The PDK used here is IHP SG13G2 with a modified .lib file: the timing, capacitance and power values were changed, while the .lef, .gds and wire RC files are unchanged. All results below are for the modified .lib, and differ from what the original PDK gives.

File: config.mk
export PLATFORM = ihp-sg13g2
export DESIGN_NAME = fetch_unit_flat
export DESIGN_NICKNAME = d
export VERILOG_FILES = /design/src/rtl/fetch_unit_if.sv /design/src/rtl/fetch_unit.sv /design/src/flat_wrapper.sv
export SDC_FILE = /design/constraint.sdc
export NUM_CORES = 1
export LEC_CHECK = 0
export BUFFER_PORTS_ARGS = -buffer_cell sg13g2_buf_4
export CAP_MARGIN = 40
export CORE_UTILIZATION = 25
export CTS_CLUSTER_DIAMETER = 60
export DETAILED_ROUTE_END_ITERATION = 6
export GPL_ROUTABILITY_DRIVEN = 0
export LIB_FILES = /design/modified/sg13g2_stdcell_typ_1p20V_25C.lib
export PLACE_DENSITY_LB_ADDON = 0.05
export SLEW_MARGIN = 20
export SYNTH_ARGS = -nofsm -noshare
export SYNTH_HDL_FRONTEND = slang
export SYNTH_SLANG_ARGS = --single-unit
File: constraint.sdc
create_clock -name clk -period 4.3 [get_ports clk]
set_clock_uncertainty 0.2 [all_clocks]
set_input_delay 0.215 -clock clk [delete_from_list [all_inputs] [get_ports clk]]
set_output_delay 0.215 -clock clk [all_outputs]
set_load 0.03 [all_outputs]
File: src/rtl/fetch_unit_if.sv
// Instruction-memory read port: one outstanding request, held until ack.
interface fetch_unit_if;
  logic        req;
  logic [31:0] addr;
  logic        ack;
  logic [31:0] rdata;

  modport master (output req, addr, input ack, rdata);
  modport slave  (input req, addr, output ack, rdata);
endinterface

File: src/rtl/fetch_unit.sv
// Fetch stage / PC sequencer: owns the PC, issues one-outstanding imem reads,
// holds the IF/ID register and redirects on branch/J/JR (no delay slot).
module fetch_unit #(
  parameter logic [31:0] RESET_PC = 32'h0000_0000
) (
  input  logic               clk,
  input  logic               rst,        // async, active low
  fetch_unit_if.master       imem,
  output logic               id_valid,
  output logic [31:0]        id_instr,
  output logic [31:0]        id_pc4,
  input  logic               id_stall,
  input  logic [1:0]         PCSrc,
  input  logic [31:0]        jr_target
);

  typedef enum logic [1:0] {S_BOOT, S_REQ, S_HOLD, S_SQUASH} state_e;

  state_e      state_q, state_d;
  logic [31:0] pc_q, pc_d;
  logic        req_q, req_d;
  logic        id_valid_q, id_valid_d;
  logic [31:0] id_instr_q, id_instr_d;
  logic [31:0] id_pc4_q, id_pc4_d;
  logic [31:0] skid_instr_q, skid_instr_d;
  logic [31:0] skid_pc4_q, skid_pc4_d;
  logic [31:0] pend_pc_q, pend_pc_d;

  logic        adv, redir, ack;
  logic [31:0] pc4, target;

  // Low address bits of the JR source are forced to zero and never used.
  logic unused_jr;
  assign unused_jr = ^jr_target[1:0];

  assign adv   = id_valid_q & ~id_stall;
  assign redir = adv & (PCSrc != 2'd0);
  // ack only means something while a request is actually out.
  assign ack   = imem.ack & req_q;
  assign pc4   = pc_q + 32'd4;

  // Redirect target chosen by the decoder's PCSrc for the instruction in ID.
  always_comb begin
    target = id_pc4_q;
    case (PCSrc)
      2'd1:    target = id_pc4_q + {{14{id_instr_q[15]}}, id_instr_q[15:0], 2'b00};
      2'd2:    target = {id_pc4_q[31:28], id_instr_q[25:0], 2'b00};
      2'd3:    target = {jr_target[31:2], 2'b00};
      default: target = id_pc4_q;
    endcase
  end

  // Next-state logic for the sequencer, IF/ID register, skid and pending PC.
  always_comb begin
    state_d      = state_q;
    pc_d         = pc_q;
    id_valid_d   = id_valid_q;
    id_instr_d   = id_instr_q;
    id_pc4_d     = id_pc4_q;
    skid_instr_d = skid_instr_q;
    skid_pc4_d   = skid_pc4_q;
    pend_pc_d    = pend_pc_q;
    case (state_q)
      S_BOOT: state_d = S_REQ;
      S_REQ: begin
        if (redir) begin
          id_valid_d = 1'b0;
          if (ack) pc_d = target;          // wrong-path data dropped
          else begin
            pend_pc_d = target;            // must still drain the old request
            state_d   = S_SQUASH;
          end
        end else if (ack) begin
          pc_d = pc4;
          if (!id_valid_q || !id_stall) begin
            id_instr_d = imem.rdata;
            id_pc4_d   = pc4;
            id_valid_d = 1'b1;
          end else begin
            skid_instr_d = imem.rdata;
            skid_pc4_d   = pc4;
            state_d      = S_HOLD;
          end
        end else if (adv) begin
          id_valid_d = 1'b0;
        end
      end
      S_HOLD: begin
        if (redir) begin
          pc_d       = target;
          id_valid_d = 1'b0;
          state_d    = S_REQ;
        end else if (!id_stall) begin
          id_instr_d = skid_instr_q;
          id_pc4_d   = skid_pc4_q;
          id_valid_d = 1'b1;
          state_d    = S_REQ;
        end
      end
      S_SQUASH: begin
        if (ack) begin
          pc_d    = pend_pc_q;
          state_d = S_REQ;
        end
      end
      default: state_d = S_BOOT;
    endcase
  end

  // Request is a registered function of the next state: no ack-to-req path.
  assign req_d = (state_d == S_REQ) || (state_d == S_SQUASH);

  // State registers; reset abandons any outstanding request.
  always_ff @(posedge clk or negedge rst) begin
    if (!rst) begin
      state_q      <= S_BOOT;
      pc_q         <= RESET_PC;
      req_q        <= 1'b0;
      id_valid_q   <= 1'b0;
      id_instr_q   <= 32'd0;
      id_pc4_q     <= 32'd0;
      skid_instr_q <= 32'd0;
      skid_pc4_q   <= 32'd0;
      pend_pc_q    <= 32'd0;
    end else begin
      state_q      <= state_d;
      pc_q         <= pc_d;
      req_q        <= req_d;
      id_valid_q   <= id_valid_d;
      id_instr_q   <= id_instr_d;
      id_pc4_q     <= id_pc4_d;
      skid_instr_q <= skid_instr_d;
      skid_pc4_q   <= skid_pc4_d;
      pend_pc_q    <= pend_pc_d;
    end
  end

  assign imem.req  = req_q;
  assign imem.addr = pc_q;
  assign id_valid  = id_valid_q;
  assign id_instr  = id_instr_q;
  assign id_pc4    = id_pc4_q;

endmodule
File: src/flat_wrapper.sv
// flat-port wrapper written by rule: the top's interface ports become plain ports
module fetch_unit_flat 
#(
  parameter logic [31:0] RESET_PC = 32'h0000_0000
)
  (clk, rst, id_valid, id_instr, id_pc4, id_stall, PCSrc, jr_target, imem_req, imem_addr, imem_ack, imem_rdata);
  fetch_unit_if imem_i ();
  input  logic clk;
  input  logic rst;
  output logic id_valid;
  output logic [31:0] id_instr;
  output logic [31:0] id_pc4;
  input  logic id_stall;
  input  logic [1:0] PCSrc;
  input  logic [31:0] jr_target;
  output wire logic [$bits(imem_i.req)-1:0] imem_req;
  output wire logic [$bits(imem_i.addr)-1:0] imem_addr;
  input wire logic [$bits(imem_i.ack)-1:0] imem_ack;
  input wire logic [$bits(imem_i.rdata)-1:0] imem_rdata;
  assign imem_req = imem_i.req;
  assign imem_addr = imem_i.addr;
  assign imem_i.ack = imem_ack;
  assign imem_i.rdata = imem_rdata;
  fetch_unit #(.RESET_PC(RESET_PC)) u_core (.clk(clk), .rst(rst), .imem(imem_i), .id_valid(id_valid), .id_instr(id_instr), .id_pc4(id_pc4), .id_stall(id_stall), .PCSrc(PCSrc), .jr_target(jr_target));
endmodule
File: ihp-sg13g2_excerpts/config.mk
# Excerpt of ihp-sg13g2/config.mk
# A value set with ?= is a default, which the design's own settings replace.
export DONT_USE_CELLS += \
sg13g2_lgcp_1 \
sg13g2_sighold \
sg13g2_slgcp_1 \
sg13g2_dfrbp_2
export IO_PLACER_V ?= Metal2
export IO_PLACER_H ?= Metal3
export MIN_ROUTING_LAYER    ?= Metal2
export MAX_ROUTING_LAYER    ?= Metal5
File: ihp-sg13g2_excerpts/tech.lef
# Excerpt of ihp-sg13g2/lef/sg13g2_tech.lef
LAYER Metal2
  TYPE ROUTING ;
  DIRECTION VERTICAL ;
  PITCH 0.48 ;
  WIDTH 0.20 ;
END Metal2
LAYER Metal3
  TYPE ROUTING ;
  DIRECTION HORIZONTAL ;
  PITCH 0.42 ;
  WIDTH 0.20 ;
END Metal3
LAYER Metal4
  TYPE ROUTING ;
  DIRECTION VERTICAL ;
  PITCH 0.48 ;
  WIDTH 0.20 ;
END Metal4
LAYER Metal5
  TYPE ROUTING ;
  DIRECTION HORIZONTAL ;
  PITCH 0.42 ;
  WIDTH 0.20 ;
END Metal5
# Excerpt of ihp-sg13g2/lef/sg13g2_stdcell.lef
SITE CoreSite
  CLASS CORE ;
  SIZE 0.48 BY 3.78 ;
END CoreSite
File: ihp-sg13g2_excerpts/setRC.tcl
# Excerpt of ihp-sg13g2/setRC.tcl
# Resistance in kohm and capacitance in pF, per um of wire. Final timing uses extracted values instead.
set_layer_rc -layer Metal2 -resistance 2.53519E-03 -capacitance 1.69121E-04
set_layer_rc -layer Metal3 -resistance 1.54329E-03 -capacitance 1.82832E-04
set_layer_rc -layer Metal4 -resistance 6.31424E-04 -capacitance 1.66454E-04
set_layer_rc -layer Metal5 -resistance 6.84051E-04 -capacitance 8.57431E-05
set_wire_rc -signal -resistance 2.07259E-03 -capacitance 1.73072E-04
set_wire_rc -clock -resistance 2.48603E-03 -capacitance 1.44812E-04
File: ihp-sg13g2_excerpts/modified/cells.lib
/* modified .lib: these are not the original PDK's values */
/* Excerpt of the modified library that the flow read. Cells: for some kinds of gate, the type with
   the most instances after synthesis (run 1). Some cells of the worst setup path after layout (run
   1) are included. Delay tables are given for some arcs of that path, cut to the rows and columns
   near its slews and loads. Of an arc's conditions, only those that set its delay on the path are
   kept. The other tables are samples, cut to their first index points. Everything else is left out.
   */
/* /design/modified/sg13g2_stdcell_typ_1p20V_25C.lib (modified) */
library (sg13g2_stdcell_typ_1p20V_25C) {
  delay_model : table_lookup;
  capacitive_load_unit (1,pf);
  leakage_power_unit : "1pW";
  time_unit : "1ns";
  voltage_unit : "1V";
  nom_voltage : 1.2;
  power_lut_template (POWER_7x7ds1) {
    variable_1 : input_transition_time;
    variable_2 : total_output_net_capacitance;
  }
  lu_table_template (TIMING_DELAY_7x7ds1) {
    variable_1 : input_net_transition;
    variable_2 : total_output_net_capacitance;
  }
  power_lut_template (passive_POWER_7x1ds1) {
    variable_1 : input_transition_time;
  }
  cell (sg13g2_a21o_1) {
    area : 12.7008;
    pin (X) {
      direction : "output";
      function : "((A1*A2)+B1)";
      timing () {
        related_pin : "A2";
        timing_sense : positive_unate;
        timing_type : combinational;
        when : "!B1";
        cell_rise (TIMING_DELAY_7x7ds1) {
          index_1 ("0.0966, 0.174, 0.3294");
          index_2 ("0.001, 0.0234");
          values ( \
            "0.0766422, 0.122799", \
            "0.0924111, 0.13928", \
            "0.116201, 0.16435" \
          );
        }
      }
    }
    pin (A1) {
      direction : "input";
      capacitance : 0.0032611;
    }
    pin (A2) {
      direction : "input";
      capacitance : 0.00336881;
    }
    pin (B1) {
      direction : "input";
      capacitance : 0.00315796;
    }
  }
  cell (sg13g2_a21oi_1) {
    area : 9.072;
    cell_leakage_power : 84.713;
    pin (Y) {
      direction : "output";
      function : "!((A1*A2)+B1)";
      internal_power () {
        related_pin : "B1";
        rise_power (POWER_7x7ds1) {
          index_1 ("0.0186, 0.0966");
          index_2 ("0.001, 0.0234, 0.039");
          values ( \
            "0.00154335, 0.00185128, 0.00182287", \
            "0.00150244, 0.00168001, 0.00171306" \
          );
        }
      }
    }
    pin (A1) {
      direction : "input";
      capacitance : 0.0036167;
    }
    pin (A2) {
      direction : "input";
      capacitance : 0.00365939;
    }
    pin (B1) {
      direction : "input";
      capacitance : 0.00345395;
    }
  }
  cell (sg13g2_and2_1) {
    area : 9.072;
    cell_leakage_power : 118.345;
    pin (X) {
      direction : "output";
      function : "(A*B)";
    }
    pin (A) {
      direction : "input";
      capacitance : 0.00249171;
    }
    pin (B) {
      direction : "input";
      capacitance : 0.0024854;
    }
  }
  cell (sg13g2_and4_2) {
    area : 16.3296;
    pin (X) {
      direction : "output";
      function : "(A*B*C*D)";
      timing () {
        related_pin : "C";
        timing_sense : positive_unate;
        timing_type : combinational;
        cell_rise (TIMING_DELAY_7x7ds1) {
          index_1 ("0.0966, 0.174, 0.3294");
          index_2 ("0.001, 0.0468");
          values ( \
            "0.156413, 0.236957", \
            "0.17539, 0.256865", \
            "0.20633, 0.290408" \
          );
        }
      }
    }
    pin (A) {
      direction : "input";
      capacitance : 0.0023262;
    }
    pin (B) {
      direction : "input";
      capacitance : 0.00244273;
    }
    pin (C) {
      direction : "input";
      capacitance : 0.00244058;
    }
    pin (D) {
      direction : "input";
      capacitance : 0.00244716;
    }
  }
  cell (sg13g2_buf_1) {
    area : 7.2576;
    cell_leakage_power : 113.627;
    pin (X) {
      direction : "output";
      function : "A";
      timing () {
        related_pin : "A";
        timing_sense : positive_unate;
        timing_type : combinational;
        cell_rise (TIMING_DELAY_7x7ds1) {
          index_1 ("0.0186, 0.0966");
          index_2 ("0.001, 0.0234");
          values ( \
            "0.0298205, 0.069189", \
            "0.0497846, 0.0895368" \
          );
        }
      }
    }
    pin (A) {
      direction : "input";
      capacitance : 0.00285187;
    }
  }
  cell (sg13g2_dfrbpq_1) {
    area : 48.9888;
    cell_leakage_power : 633.04;
    pin (Q) {
      direction : "output";
      function : "IQ";
      timing () {
        related_pin : "CLK";
        timing_sense : non_unate;
        timing_type : rising_edge;
        cell_rise (TIMING_DELAY_7x7ds1) {
          index_1 ("0.0186, 0.0966");
          index_2 ("0.0234, 0.039, 0.0648");
          values ( \
            "0.170598, 0.203951, 0.259291", \
            "0.199971, 0.233413, 0.288477" \
          );
        }
      }
    }
    pin (CLK) {
      direction : "input";
      capacitance : 0.00351749;
      internal_power () {
        rise_power (passive_POWER_7x1ds1) {
          index_1 ("0.0186, 0.0966, 0.174");
          values ( \
            "0.0110468, 0.0106605, 0.0106869" \
          );
        }
      }
    }
    pin (D) {
      direction : "input";
      capacitance : 0.00180292;
    }
    pin (RESET_B) {
      direction : "input";
      capacitance : 0.00646006;
    }
    ff (IQ,IQN) {
      clear : "RESET_B'";
      clocked_on : "CLK";
      next_state : "D";
    }
  }
  cell (sg13g2_inv_1) {
    area : 5.4432;
    cell_leakage_power : 58.593;
    pin (Y) {
      direction : "output";
      function : "!(A)";
      timing () {
        related_pin : "A";
        timing_sense : negative_unate;
        timing_type : combinational;
        cell_rise (TIMING_DELAY_7x7ds1) {
          index_1 ("0.0186, 0.0966");
          index_2 ("0.001, 0.0234");
          values ( \
            "0.0146009, 0.0602768", \
            "0.0282817, 0.0904391" \
          );
        }
      }
    }
    pin (A) {
      direction : "input";
      capacitance : 0.00344094;
    }
  }
  cell (sg13g2_mux2_1) {
    area : 18.144;
    cell_leakage_power : 384.289;
    pin (X) {
      direction : "output";
      function : "(!S*A0)+(S*A1)";
      timing () {
        related_pin : "A0";
        timing_sense : positive_unate;
        timing_type : combinational;
        cell_rise (TIMING_DELAY_7x7ds1) {
          index_1 ("0.0186, 0.0966, 0.174");
          index_2 ("0.001, 0.0234, 0.039");
          values ( \
            "0.0466575, 0.0883638, 0.114579", \
            "0.0676308, 0.109534, 0.135806", \
            "0.081903, 0.124333, 0.15069" \
          );
        }
      }
      internal_power () {
        related_pin : "S";
        rise_power (POWER_7x7ds1) {
          index_1 ("0.0186, 0.0966, 0.174");
          index_2 ("0.001, 0.0234, 0.039");
          values ( \
            "0.00934907, 0.00974109, 0.00976942", \
            "0.00925499, 0.00962713, 0.00968728", \
            "0.00922286, 0.00952207, 0.00958552" \
          );
        }
      }
    }
    pin (A0) {
      direction : "input";
      capacitance : 0.00280836;
    }
    pin (A1) {
      direction : "input";
      capacitance : 0.00291346;
    }
    pin (S) {
      direction : "input";
      capacitance : 0.00510081;
    }
  }
  cell (sg13g2_nand2_1) {
    area : 7.2576;
    cell_leakage_power : 64.184;
    pin (Y) {
      direction : "output";
      function : "!(A*B)";
    }
    pin (A) {
      direction : "input";
      capacitance : 0.00303023;
    }
    pin (B) {
      direction : "input";
      capacitance : 0.00312703;
    }
  }
  cell (sg13g2_nand3_1) {
    area : 9.072;
    pin (Y) {
      direction : "output";
      function : "!(A*B*C)";
      timing () {
        related_pin : "C";
        timing_sense : negative_unate;
        timing_type : combinational;
        cell_fall (TIMING_DELAY_7x7ds1) {
          index_1 ("0.0186, 0.0966, 0.174");
          index_2 ("0.001, 0.0234, 0.039");
          values ( \
            "0.0331476, 0.111658, 0.165557", \
            "0.0480779, 0.129783, 0.183971", \
            "0.0579356, 0.145106, 0.200008" \
          );
        }
      }
    }
    pin (A) {
      direction : "input";
      capacitance : 0.00302376;
    }
    pin (B) {
      direction : "input";
      capacitance : 0.00315996;
    }
    pin (C) {
      direction : "input";
      capacitance : 0.00312813;
    }
  }
  cell (sg13g2_nor2_1) {
    area : 7.2576;
    cell_leakage_power : 125.214;
    pin (Y) {
      direction : "output";
      function : "!(A+B)";
    }
    pin (A) {
      direction : "input";
      capacitance : 0.00422655;
    }
    pin (B) {
      direction : "input";
      capacitance : 0.00405749;
    }
  }
  cell (sg13g2_nor4_2) {
    area : 21.7728;
    pin (Y) {
      direction : "output";
      function : "!(A+B+C+D)";
      timing () {
        related_pin : "B";
        timing_sense : negative_unate;
        timing_type : combinational;
        cell_rise (TIMING_DELAY_7x7ds1) {
          index_1 ("0.0966, 0.174, 0.3294");
          index_2 ("0.001, 0.0468");
          values ( \
            "0.0830164, 0.256982", \
            "0.0934189, 0.270359", \
            "0.107752, 0.295726" \
          );
        }
      }
    }
    pin (A) {
      direction : "input";
      capacitance : 0.00800484;
    }
    pin (B) {
      direction : "input";
      capacitance : 0.00794685;
    }
    pin (C) {
      direction : "input";
      capacitance : 0.00788416;
    }
    pin (D) {
      direction : "input";
      capacitance : 0.00769222;
    }
  }
  cell (sg13g2_o21ai_1) {
    area : 9.072;
    cell_leakage_power : 203.89;
    pin (Y) {
      direction : "output";
      function : "!((A1+A2)*B1)";
      timing () {
        related_pin : "B1";
        timing_sense : negative_unate;
        timing_type : combinational;
        when : "(!A1 * A2)";
        cell_fall (TIMING_DELAY_7x7ds1) {
          index_1 ("0.0186, 0.0966");
          index_2 ("0.001, 0.0234, 0.039");
          values ( \
            "0.0189301, 0.077761, 0.117605", \
            "0.0318176, 0.102241, 0.142684" \
          );
        }
      }
    }
    pin (A1) {
      direction : "input";
      capacitance : 0.00357384;
    }
    pin (A2) {
      direction : "input";
      capacitance : 0.00354104;
    }
    pin (B1) {
      direction : "input";
      capacitance : 0.00340221;
    }
  }
  cell (sg13g2_or2_1) {
    area : 9.072;
    cell_leakage_power : 93.0649;
    pin (X) {
      direction : "output";
      function : "(A+B)";
      timing () {
        related_pin : "A";
        timing_sense : positive_unate;
        timing_type : combinational;
        cell_rise (TIMING_DELAY_7x7ds1) {
          index_1 ("0.0186, 0.0966");
          index_2 ("0.001, 0.0234");
          values ( \
            "0.052421, 0.113777", \
            "0.0869833, 0.148826" \
          );
        }
      }
    }
    pin (A) {
      direction : "input";
      capacitance : 0.00283906;
    }
    pin (B) {
      direction : "input";
      capacitance : 0.00264169;
    }
  }
  cell (sg13g2_xnor2_1) {
    area : 14.5152;
    cell_leakage_power : 288.255;
    pin (Y) {
      direction : "output";
      function : "!(A^B)";
      timing () {
        related_pin : "B";
        timing_sense : non_unate;
        timing_type : combinational;
        cell_rise (TIMING_DELAY_7x7ds1) {
          index_1 ("0.0186, 0.0966, 0.174");
          index_2 ("0.001, 0.0234, 0.039");
          values ( \
            "0.0287554, 0.109928, 0.164842", \
            "0.0460179, 0.131896, 0.186987", \
            "0.0568441, 0.152803, 0.208485" \
          );
        }
      }
    }
    pin (A) {
      direction : "input";
      capacitance : 0.00787051;
    }
    pin (B) {
      direction : "input";
      capacitance : 0.00712363;
    }
  }
}
The following results are with the modified .lib, not the original.
=== Cells and area after synthesis (run 1), for the excerpt's cell types ===
{| class="wikitable"
|+ Instances and area
! cell !! number !! area (µm²)
|-
| dfrbpq_1 || 195 || 9552.8
|-
| a21oi_1 || 176 || 1596.7
|-
| o21ai_1 || 148 || 1342.7
|-
| nor2_1 || 145 || 1052.4
|-
| nand2_1 || 142 || 1030.6
|-
| buf_1 || 101 || 733.0
|-
| mux2_1 || 90 || 1633.0
|-
| inv_1 || 49 || 266.7
|-
| and2_1 || 46 || 417.3
|-
| nand3_1 || 40 || 362.9
|-
| xnor2_1 || 36 || 522.5
|-
| a21o_1 || 18 || 228.6
|-
| or2_1 || 14 || 127.0
|-
| nor4_2 || 2 || 43.5
|-
| and4_2 || 1 || 16.3
|-
| types not in the excerpt (19) || 193 || 2338.0
|-
| all cells || 1396 || 21264.0
|}

=== Worst setup path after layout (run 1), arc by arc ===
With extracted wires. A load is pins plus wire; the timer also models wire resistance, so a delay can differ from the table's value at that load.

* Kind: reg-to-reg
* Clock arrival at the launching flip-flop: 0.1855 ns

{| class="wikitable"
|+ Arcs
! cell !! arc !! transitions !! wire delay to the input (ns) !! input transition (ns) !! fanout !! load (pF) !! arc delay (ns)
|-
| dfrbpq_1 || CLK->Q || rise->rise || 0.0000 || 0.0147 || 8 || 0.0590 || 0.2446
|-
| nand4_1 || D->Y || rise->fall || 0.0014 || 0.1871 || 5 || 0.0364 || 0.2432
|-
| nor4_2 || B->Y || fall->rise || 0.0007 || 0.2426 || 4 || 0.0284 || 0.2082
|-
| nand4_1 || D->Y || rise->fall || 0.0007 || 0.1861 || 3 || 0.0316 || 0.2207
|-
| nor3_2 || A->Y || fall->rise || 0.0009 || 0.2133 || 6 || 0.0373 || 0.1812
|-
| and4_2 || C->X || rise->rise || 0.0008 || 0.1686 || 3 || 0.0170 || 0.2025
|-
| nand3_1 || C->Y || rise->fall || 0.0002 || 0.0551 || 1 || 0.0092 || 0.0692
|-
| xnor2_1 || B->Y || fall->rise || 0.0001 || 0.0606 || 3 || 0.0251 || 0.1274
|-
| a21o_1 || A2->X || rise->rise || 0.0005 || 0.1394 || 1 || 0.0134 || 0.1111
|-
| o21ai_1 || B1->Y || rise->fall || 0.0003 || 0.0442 || 1 || 0.0022 || 0.0264
|}

* Data arrival time: 1.8257 ns
* Required time: 4.1992 ns
* Setup slack: 2.3735 ns

The following results are with the modified .lib, not the original.
==> results of run 1 <==
==> timing repair <==
action,CTS,global route
endpoints found under the hold margin,74,0
setup endpoints to repair,0,0
hold buffers,38,0
==> metal layers <==
layer	wire (um)	GRT usage (%)	part of all wire (%)	vias up
Metal4	728	0.0318	1.2	0
Metal2	28500	15.9	47	4938
Metal1	-	-	-	5561
Metal5	0	0	0	-
Metal3	31600	14.1	52	89
==> cell usage in the layout (no fill, tap or decap), types with 36 or more instances in the layout <==
master and instances:
xnor2_1 36, mux2_1 90, dlygate4sd3_1 38, buf_4 165, nand3_1 40, buf_16 49
nor2_1 145, nand2_1 142, dfrbpq_1 195, inv_1 52, a21oi_1 176, buf_1 159
and2_1 46, o21ai_1 148
==> report_power, final <==
part	switching [mW]	internal, mW	total [mW]
combinational	2.32	1.18	3.50
clock	0.809	1.28	2.09
sequential	0.583	3.64	4.22
==> worst max path at each step <==
stage | start | end | slack [ns]
after floorplan | u_core.imem.addr[2] | u_core.imem.addr[31] | 2.76
after global placement | u_core.imem.addr[2] | u_core.id_pc4[31] | 2.39
after detailed placement | u_core.imem.addr[2] | u_core.id_pc4[31] | 2.37
after CTS | u_core.imem.addr[2] | u_core.id_pc4[30] | 2.35
after global routing | u_core.imem.addr[2] | u_core.id_pc4[31] | 2.22
final | u_core.imem.addr[2] | u_core.id_pc4[31] | 2.37
==> sequential cells by signal, summed over array words and instances (netlist names) <==
| register | flops |
|---|---|
| u_core.skid_instr_q | 32 |
| u_core.id_valid | 1 |
| u_core.id_instr | 32 |
| u_core.skid_pc4_q | 32 |
| u_core.id_pc4 | 32 |
| u_core.imem.addr | 32 |
| u_core.pend_pc_q | 32 |
| u_core.state_q | 2 |
==> per-stage QoR <==
stage               total power [mW]  setup slack (ns)  cell area (um^2)  instances
floorplan                       6.39              2.76             21300       1396
global placement                7.77              2.39             23800       1598
detailed placement              7.78              2.37             23800       1598
CTS                             9.92              2.35             26700       1688
global route                    10.4              2.22             26700       1688
finish                          9.82              2.37             26700       1688
==> worst register-to-register path: stages, from the launching register on <==
cell,delay [ns]
dfrbpq_1,0.24
nand4_1,0.24
nor4_2,0.21
nand4_1,0.22
nor3_2,0.18
and4_2,0.20
nand3_1,0.07
xnor2_1,0.13
a21o_1,0.11
o21ai_1,0.03
==> cells by family (layout without fill, tap and decap cells) <==
group	count (synthesis)	after routing
xor gates and xnor gates	54	54
buffers and inverters	171	463
and+or+nand+nor	495	495
AOI/OAI and AO/OA	391	391
DFF	195	195
muxes	90	90
==> cell type report <==
type / count / area share [%]
Timing Repair Buffer: 362 / 15.6
Inverter: 49 / 1.00
Clock inverter: 3 / 0.0613
Clock buffer: 49 / 8.34
Sequential cell: 195 / 35.8
Multi-Input combinational cell: 1030 / 39.1
==> run summary, run 1 <==
The flow ran to the end, but the final reports show violations. The checks that failed: hold timing, fanout limit. The netlist area before placement came out at 21300 um^2. The endpoint of the worst hold-timing path is u_core.pend_pc_q[1]. The startpoint identified for the worst hold timing path is u_core.pend_pc_q[1]. The total number of vias is 10600.

The post-synthesis cell type count came out at 34. The synthesized instance count is 1396. In this run the critical register-to-register path is launched from u_core.imem.addr[2]. For this design, the slowest cell found on the critical path is dfrbpq_1.

The area growth from synthesis to final layout came out at 25.3%. The critical-path maximum fanout came out at 8. The worst setup path is of the register to register kind. Traced cell by cell, the critical path runs through nand4_1, nor4_2, nand4_1, nor3_2, and4_2, nand3_1, xnor2_1, a21o_1, o21ai_1. TritonCTS built the clock tree.

The number of maximum-capacitance violations is 0. The number of warnings issued by yosys is 1. The data required time of the critical path is 4.20 ns. The number of antenna diodes came out at 0. The transition time of the tightest slew-check pin is 0.293 ns. The final count of hold timing violations was 2.

Summing the areas of all and, or, nand and nor instances in the mapped netlist gives 19.8% of the synthesized area. CTS placed an instance of buf_16 at the clock tree root. The footprint of the flip-flops and latches came out at 9550 um^2. The number of tap instances came out at 0.

The row count came out at 76. In this run the critical register-to-register path is captured at u_core.id_pc4[31]. The post-synthesis mux area share came out at 7.68%. In this run the tool buffered the top-level ports with 165 buffer cells. The largest net degree at the start of global routing is 17. The utilization after layout came out at 31.8%.

The total length of routed wires is 60.8 mm. The portion of the clock cycle consumed by the worst path in the final layout came out at 44.8%. Using the TritonRoute via totals, the vias-per-cell ratio works out to 6.27. The floorplan step defined a die boundary enclosing 107000 um^2. The via count of the first global-routing pass is 11500. Setup repair after global routing left no endpoint under its margin. The aggregate global-route resource usage is 7.49%. The final-layout setup total negative slack came out at 0 ns. The number of setup violations in the final report came out at 0. The remaining routing DRC violations is 0. At the worst endpoint, the arrival time is 1.83 ns. The worst hold path stage count came out at 2. 168 I/O pins were placed.

The largest single stage delay on the critical path is 0.24 ns. The total power per unit cell area came out at 368 nW/um^2. The kind of cell adding the most delay to the critical path is simple AND/OR/NAND/NOR gates. In this run the number of H-tree levels came out at 5. By count the netlist is led by dfrbpq_1, a21oi_1, o21ai_1. Summing the areas of all xor and xnor instances in the mapped netlist gives 3.69% of the synthesized area. The width of the die came out at 327 um. The maximum number of buffers from clock root to sink is 3. The number of antenna violations at the first check in global routing is 0. The post-synthesis cell type with the largest combined area is dfrbpq_1. The tightest hold margin is -0.000841 ns.

The library cell with the highest instance count after synthesis is dfrbpq_1. The core region is 83700 um^2. The area fraction in compound gates after synthesis came out at 17.9%. The number of detailed-route iterations in the first pass is 4.

For this run, the register share of the synthesized area comes to 44.9%. The first global-routing pass estimated 88.4 mm of wire. Sorting the synthesized cells by area gives the leading types as dfrbpq_1, mux2_1, a21oi_1. The y dimension of the die is 327 um. The area of the multi-input gates is 10400 um^2. After layout, the minimum clock period comes to 1.93 ns. For the worst-skew pair, the clock arrives at the later sink with an insertion delay of 0.19 ns. CTS saw 195 sinks.

The number of gates resized after CTS was 0. The classification of the worst-slack hold path is register to register. The combined buffer and inverter count along the critical path came out at 0. The endpoint type of the worst setup path is a register. The remaining global-route overflow came out at 0. The ratio of cells with drive above 1 in the final layout came out at 13.1%.

After synthesis the netlist holds a flip-flop and latch count of 195. The static leakage came out at 3680 nW. The net count of the finished layout came out at 1757.

The sort of element at the start of the critical path is a register. The maximum frequency from static timing analysis is 0.519 GHz. The normalized max-slew margin is 88.3%. By instance count, the cell type seen most on the critical path is nand4_1. After synthesis, the largest family of logic cells by area is simple AND/OR/NAND/NOR gates. The total of fill cells in the finished design came out at 5575. The DRC marker count from the first detailed-route iteration came out at 506. The number of max-fanout violations in the final report is 1.

Once the floorplan was initialized, standard cells occupied 25.4% of the core. The average wire length per cell after detail routing is 36.0 um. The logic depth of the worst register-to-register path is 9.

After synthesis, the largest area contributor takes up 44.9% of total cell area. The TritonCTS buffer count came out at 49. The critical path depth in cells is 9.

The number of nets in the synthesized netlist is 1466. Among all flip-flop cells after synthesis, the most frequent one is dfrbpq_1. The wire-length estimate of the detail-placed layout is 49.7 mm. The buffers inserted during post-CTS setup optimization is 0. The worst-case IR drop observed on VDD is 7.33 mV. The worst register-to-register path has a setup slack of 2.37 ns. The number of pins exceeding their max-slew limit in the final report came out at 0. The mean instance size in the synthesized netlist came out at 15.2 um^2. The detail route stage leaves a number of antenna-violating nets equal to 0. Clock-pin slew was measured on the worst setup and hold paths at 0.01 ns.
(Power assumes the default switching activity.)
==> run 2: changes to the inputs <==
- clock period: 4.3 -> 1.9 ns (I/O delays scaled with it)
The following results are with the modified .lib, not the original.
==> run 2 against run 1 <==
Net effect: count of clock-buffer cells in the layout unchanged; utilization rose by 1.3 points; critical path type unchanged; combinational power increased by 140%; first-iteration DRC count decreased by 3.0%; largest power group unchanged; the flow still finishes with violations (hold timing, fanout limit); routed wire length increased by 3.9%; sequential power increased by 120%; register-to-register slack worse by 2.3 ns.
==> run summary, run 2 (synthesis results as in run 1) <==
Outcome: finished, violations left (unchanged). Violated checks: hold timing, fanout limit (unchanged). The final-layout setup total negative slack is 0 ns (unchanged). Commonest cells after routing, fill and taps aside: dfrbpq_1, buf_1, a21oi_1 (was dfrbpq_1, a21oi_1, buf_4). The TritonCTS buffer count came to 49 (unchanged). The area growth from synthesis to final layout came out at 30.3% (was 25.3%).

The initial core utilization came out at 25.4% (unchanged). The y dimension of the die is 327 um (unchanged). The ratio of cells with drive above 1 in the final layout is 13.6% (was 13.1%).

The width of the die is 327 um (unchanged). The count of input and output buffers came out at 165 (unchanged). The post-cts repair resize count came out at 0 (unchanged). The remaining global-route overflow was 0 (unchanged). The library cell used as clock root buffer is buf_16 (unchanged). The total number of vias is 10900 (was 10600). The total power per unit cell area came out at 815 nW/um^2 (was 368 nW/um^2). The first-pass GRT wire length was 91.0 mm (was 88.4 mm). The static leakage is 3630 nW (was 3680 nW). The tightest hold margin is -0.000718 ns (was -0.000841 ns). The aggregate global-route resource usage is 7.74% (was 7.49%). The largest incremental delay on the critical path is 0.23 ns (was 0.24 ns). The placed wire-length estimate is 51.8 mm (was 49.7 mm). The number of detailed-route iterations in the first pass is 4 (unchanged).

The maximum vdd drop is 12.6 mV (was 7.33 mV). The arrival time at the worst endpoint came out at 1.71 ns (was 1.83 ns). The CTS tree is done (unchanged). The I/O pin count came to 168 (unchanged). The classification of the worst-slack hold path is register to register (unchanged). The DRC marker count from the first detailed-route iteration is 491 (was 506).

The placeable core area is 83700 um^2 (unchanged). The number of tap instances came out at 0 (unchanged). The maximum number of buffers from clock root to sink came to 3 (unchanged).

The number of antenna violations at the first check in global routing came out at 0 (unchanged). Unrepaired setup endpoints after global routing: false (unchanged). The standard cell with the maximum stage delay on the critical path is dlygate4sd3_1 (was dfrbpq_1).

The clock insertion delay at the later pin of the skew report is 0.19 ns (about the same). The data required time of the critical path came out at 1.80 ns (was 4.20 ns). The number of antenna-violating nets in the routed design came out at 0 (unchanged). The row count is 76 (unchanged). The via count normalized by instance count is 6.18 (was 6.27). The portion of the clock cycle consumed by the worst path in the final layout is 95.6% (was 44.8%). The most frequent standard cell in the layout excluding fill and tap cells is dfrbpq_1 (unchanged). The largest net degree at the start of global routing came out at 17 (unchanged).

The net count of the finished layout came out at 1839 (was 1757). Cell-by-cell trace of the critical path: nor2_1, o21ai_1, or4_1, a221oi_1, nor4_1, o21ai_1, mux2_1, nand3b_1, a21oi_1, o21ai_1, dlygate4sd3_1 (was nand4_1, nor4_2, nand4_1, nor3_2, and4_2, nand3_1, xnor2_1, a21o_1, o21ai_1). The maximum frequency from static timing analysis is 0.551 GHz (was 0.519 GHz). The average wire length per cell after detail routing came to 35.7 um (was 36.0 um). The number of antenna diodes is 0 (unchanged). The normalized max-slew margin came out at 85.2% (was 88.3%).

The remaining routing DRC violations is 0 (unchanged). The endpoint type of the worst setup path is a register (unchanged). The total length of routed wires is 63.2 mm (was 60.8 mm). The critical-path maximum fanout came out at 4 (was 8). The utilization after layout came to 33.1% (was 31.8%). The clock sink count is 195 (unchanged). The transition time of the tightest slew-check pin is 0.372 ns (was 0.293 ns).

The time the worst path needs with I/O delays and setup came out at 1.82 ns (was 1.93 ns). The number of max-fanout violations in the final report came to 1 (unchanged). The number of maximum-capacitance violations was 0 (unchanged). The critical path start-end classification is register to register (unchanged).

The number of pins exceeding their max-slew limit in the final report is 0 (unchanged). The total chip power is 22.6 mW (was 9.82 mW). The final count of hold timing violations came out at 2 (unchanged). The cell repeated most along the worst path is o21ai_1 (was nand4_1). The number of setup violations in the final report came to 0 (unchanged). The sort of element at the start of the critical path is a register (unchanged).

The via count of the first global-routing pass came out at 11800 (was 11500). The clock slew seen by the registers of the worst setup and hold paths is 0.01 ns (about the same). The overall die area was 107000 um^2 (unchanged). The level count of the clock H-tree came out at 5 (unchanged).
==> run 2: area by class of cell <==
cell class	instances	area, um^2
Clock buffer	49	2220
Clock inverter	3	16.3
Fill cell	5547	56000
Inverter	49	267
Multi-Input combinational cell	1030	10400
Sequential cell	195	9550
Timing Repair Buffer	444	5220
==> run 2: critical path: cells and delay by family, from the launching register on <==
family	cells	cell delay, ns
mux	1	0.13
simple gates	4	0.42
compound gates	5	0.59
buf+inv	1	0.23
flops	1	0.16
==> run 2: per-stage QoR <==
stage               worst slack [ns]  instances  cell area, um^2  hold WS (ns)
global placement               0.197       1637            24100      -0.00469
CTS                           0.0673       1756            27500      0.000771
finish                        0.0845       1770            27700     -0.000718
detailed placement             0.183       1637            24100      -0.00285
floorplan                      0.357       1396            21300       -0.0303
global route                 0.00125       1770            27700       0.00170
==> run 2: worst paths after layout <==
| path | cells past startpoint | slack [ns] | to | startpoint |
|---|---|---|---|---|
| worst max-delay path | 11 | 0.08 | u_core.pend_pc_q[30] | u_core.id_pc4[15] |
| worst min-delay path | 2 | -0.0007 | u_core.pend_pc_q[12] | u_core.pend_pc_q[12] |
| worst max register to register | 11 | 0.08 | u_core.pend_pc_q[30] | u_core.id_pc4[15] |
| worst min register to register | 2 | -0.0007 | u_core.pend_pc_q[12] | u_core.pend_pc_q[12] |
| max in group asynchronous | 6 | 0.88 | u_core.skid_pc4_q[19] | rst |
| min in group asynchronous | 3 | 0.18 | u_core.id_pc4[27] | rst |
==> run 2: routing by layer <==
metal	vias up	routed length (um)	global-route usage (%)
Metal1	5741	-	-
Metal2	5084	29300	16.3
Metal3	109	33200	14.6
Metal4	0	751	0.0755
Metal5	-	0	0
==> run 2: power breakdown <==
part           switching [mW]  internal [mW]
clock network            1.87           2.89
logic                    5.48           2.85
registers                1.23           8.24
total                    8.58           14.0
==> run 2: repair_timing <==
action	4_1_cts	5_1_grt
endpoints found under the hold margin	128	15
setup endpoints to repair	0	1
setup buffers	0	1
hold buffers	67	13
==> run 3: changes to the inputs <==
- CORE_MARGIN: unset -> 24
- PLACE_DENSITY: unset -> 0.46
- PLACE_DENSITY_LB_ADDON: 0.05 -> unset
The following results are with the modified .lib, not the original.
==> run 3 against run 2 <==
Net effect: the run still ends with hold timing, fanout limit unresolved; die area increased by 8.1%; count of clock-buffer cells in the layout did not move; non-clock buffer count shrank 22; clock power is 1% lower; first-iteration DRC count up 12%.
==> run summary, run 3 (synthesis results as in run 1) <==
The proportion of power drawn by the clock network came out at 21.1% (about the same). The final-layout setup total negative slack was 0 ns (unchanged). The width of the die was 340 um (was 327 um).

The switching power share of the total came out at 37.5% (was 38.0%). The most frequent standard cell in the layout excluding fill and tap cells is dfrbpq_1 (unchanged). The number of detailed-route iterations in the first pass was 4 (unchanged). The number of antenna-violating nets in the routed design is 0 (unchanged). The area growth from synthesis to final layout is 28.8% (was 30.3%).

The initial core utilization came out at 25.4% (unchanged). The largest net degree at the start of global routing is 17 (unchanged). The clock slew seen by the registers of the worst setup and hold paths is 0.01 ns (about the same). The total power per unit cell area came out at 814 nW/um^2 (was 815 nW/um^2). The final count of hold timing violations is 1 (was 2). The library cell used as clock root buffer is buf_16 (unchanged).

The total chip power came out at 22.3 mW (was 22.6 mW). The static leakage is 3640 nW (was 3630 nW). The I/O pin count came out at 168 (unchanged). The time the worst path needs with I/O delays and setup was 1.72 ns (was 1.82 ns).

The data required time of the critical path is 1.79 ns (was 1.80 ns). The CTS tree was done (unchanged). The number of antenna diodes is 0 (unchanged). Cell-by-cell trace of the critical path: a22oi_1, or4_1, a21oi_1, o21ai_1, a22oi_1, nor3_1, o21ai_1, xnor2_1, o21ai_1, o21ai_1, dlygate4sd3_1 (was nor2_1, o21ai_1, or4_1, a221oi_1, nor4_1, o21ai_1, mux2_1, nand3b_1, a21oi_1, o21ai_1, dlygate4sd3_1).

The worst hold path stage count is 2 (unchanged). The via count normalized by instance count is 6.29 (was 6.18). The proportion of power drawn by flip-flops and latches is 42.7% (was 42.0%). The total number of vias is 11000 (was 10900). The critical path start-end classification is register to register (unchanged). The y dimension of the die was 340 um (was 327 um).

The endpoint type of the worst setup path is a register (unchanged). The maximum number of buffers from clock root to sink came out at 3 (unchanged). The first-pass GRT wire length came out at 88.7 mm (was 91.0 mm). The total of fill cells in the finished design came out at 5550 (was 5547). The net count of the finished layout was 1817 (was 1839). The total length of routed wires is 60.4 mm (was 63.2 mm). The standard cell with the maximum stage delay on the critical path is dfrbpq_1 (was dlygate4sd3_1). The arrival time at the worst endpoint came out at 1.61 ns (was 1.71 ns). The internal power consumption is 13.9 mW (was 14.0 mW). The switching power summed over all nets came out at 8.36 mW (was 8.58 mW). Unrepaired setup endpoints after global routing: false (unchanged). The portion of the clock cycle consumed by the worst path in the final layout came to 90.5% (was 95.6%).

The final cell count without fillers came out at 1748 (was 1770). The number of max-fanout violations in the final report is 1 (unchanged). The transition time of the tightest slew-check pin came to 0.412 ns (was 0.372 ns). The number of maximum-capacitance violations came to 0 (unchanged). The remaining routing DRC violations came out at 0 (unchanged). The maximum frequency from static timing analysis came out at 0.581 GHz (was 0.551 GHz).

The sort of element at the start of the critical path is a register (unchanged). The number of setup violations in the final report came out at 0 (unchanged). The tightest hold margin is -0.000927 ns (was -0.000718 ns). The via count of the first global-routing pass is 11600 (was 11800). The classification of the worst-slack hold path is register to register (unchanged).

The average wire length per cell after detail routing is 34.5 um (was 35.7 um). Outcome: finished, violations left (unchanged). The row count is 76 (unchanged). The post-cts repair resize count was 0 (unchanged). The largest incremental delay on the critical path was 0.22 ns (was 0.23 ns). The share of total power in combinational logic came to 36.2% (was 36.9%). The Metal4 track utilization from global routing is 0.0510% (was 0.0755%). The TritonCTS buffer count was 49 (unchanged). The worst min-delay path startpoint is u_core.pend_pc_q[1] (was u_core.pend_pc_q[12]). The DRC marker count from the first detailed-route iteration came out at 550 (was 491).

The maximum vdd drop is 34.1 mV (was 12.6 mV). The critical-path maximum fanout is 7 (was 4). The cell repeated most along the worst path is o21ai_1 (unchanged). The clock insertion delay at the later pin of the skew report came out at 0.18 ns (was 0.19 ns). The destination of the worst register-to-register timing path was u_core.pend_pc_q[25] (was u_core.pend_pc_q[30]). The most congested layer reported by global routing is Metal2 (unchanged). The Metal3 usage in global routing is 12.0% (was 14.6%). The level count of the clock H-tree is 5 (unchanged). The remaining global-route overflow came out at 0 (unchanged).

The number of antenna violations at the first check in global routing is 0 (unchanged). The normalized max-slew margin came out at 83.6% (was 85.2%). The worst reg2reg path startpoint is u_core.id_pc4[3] (was u_core.id_pc4[15]). The total instance count after detailed placement is 1628 (was 1637). The global-route Metal2 utilization came out at 15.4% (was 16.3%).

The logic depth of the worst register-to-register path is 11 (unchanged). The number of pins exceeding their max-slew limit in the final report is 0 (unchanged). The endpoint of the worst hold-timing path is u_core.pend_pc_q[1] (was u_core.pend_pc_q[12]). The clock sink count is 195 (unchanged). The overall die area is 115000 um^2 (was 107000 um^2). The aggregate global-route resource usage is 6.79% (was 7.74%). The number of tap instances is 0 (unchanged). Violated checks: hold timing, fanout limit (unchanged). The ratio of cells with drive above 1 in the final layout is 13.2% (was 13.6%). The flop-to-flop setup slack is 0.18 ns (was 0.08 ns). The placeable core area came to 83700 um^2 (unchanged). The count of input and output buffers came out at 165 (unchanged).

The placed wire-length estimate came out at 49.5 mm (was 51.8 mm). Commonest cells after routing, fill and taps aside: dfrbpq_1, buf_1, a21oi_1 (unchanged).
## run 3: changes by cell type in the layout (fill, tap and decap cells not counted)
| cell | change |
|---|---|
| dlygate4sd3_1 | -12 |
| buf_2 | -8 |
| buf_8 | -2 |
## run 3: area by class of cell
class	instances	area [um^2]	share of cell area [%]
multi-input combinational	1030	10400	38.1
sequential	195	9550	34.9
timing repair buffer	422	4900	17.9
clock buffer	49	2220	8.12
inverter	49	267	0.974
clock inverter	3	16.3	0.0596
## run 3: power groups by stage
stage	clock network, mW	registers (mW)	logic, mW
2_1_floorplan	0	9.84	4.62
3_3_place_gp	0	9.51	8.02
3_5_place_dp	0	9.55	8.06
4_1_cts	4.75	9.54	8.21
5_1_grt	4.92	9.73	8.99
6_report	4.70	9.51	8.07
## run 3: routing by layer
| metal | routed length, um | share of wire (%) |
|---|---|---|
| Metal2 | 29900 | 50 |
| Metal3 | 29400 | 49 |
| Metal4 | 1020 | 1.7 |
| Metal5 | 0 | 0 |
## run 3: worst max path at each step
stage | slack (ns) | endpoint | from
2_1_floorplan | 0.36 | u_core.imem.addr[31] | u_core.imem.addr[2]
3_3_place_gp | 0.24 | u_core.imem.addr[24] | u_core.id_pc4[9]
3_5_place_dp | 0.23 | u_core.imem.addr[24] | u_core.id_pc4[9]
4_1_cts | 0.18 | u_core.pend_pc_q[25] | u_core.id_pc4[3]
5_1_grt | 0.06 | u_core.pend_pc_q[25] | u_core.id_pc4[3]
6_report | 0.18 | u_core.pend_pc_q[25] | u_core.id_pc4[3]
## run 3: timing repair
action / 4_1_cts / 5_1_grt
setup buffers: 0 / 0
hold buffers: 68 / 0
endpoints found under the hold margin: 128 / 0
## run 3: critical path: cells and delay by family, from the launching register on
kind,cells,cell delay (ns)
xor gates and xnor gates,1,0.05
and+or+nand+nor,2,0.26
DFF,1,0.22
AOI/OAI and AO/OA,7,0.66
buffers and inverters,1,0.22
## run 3: through the flow
step	worst slack, ns	instance area [um^2]	utilization [%]
after floorplan	0.357	21300	-
after global placement	0.237	24000	28.7
after detailed placement	0.229	24000	28.7
after CTS	0.179	27400	32.7
after global routing	0.0588	27400	32.7
final	0.180	27400	32.7
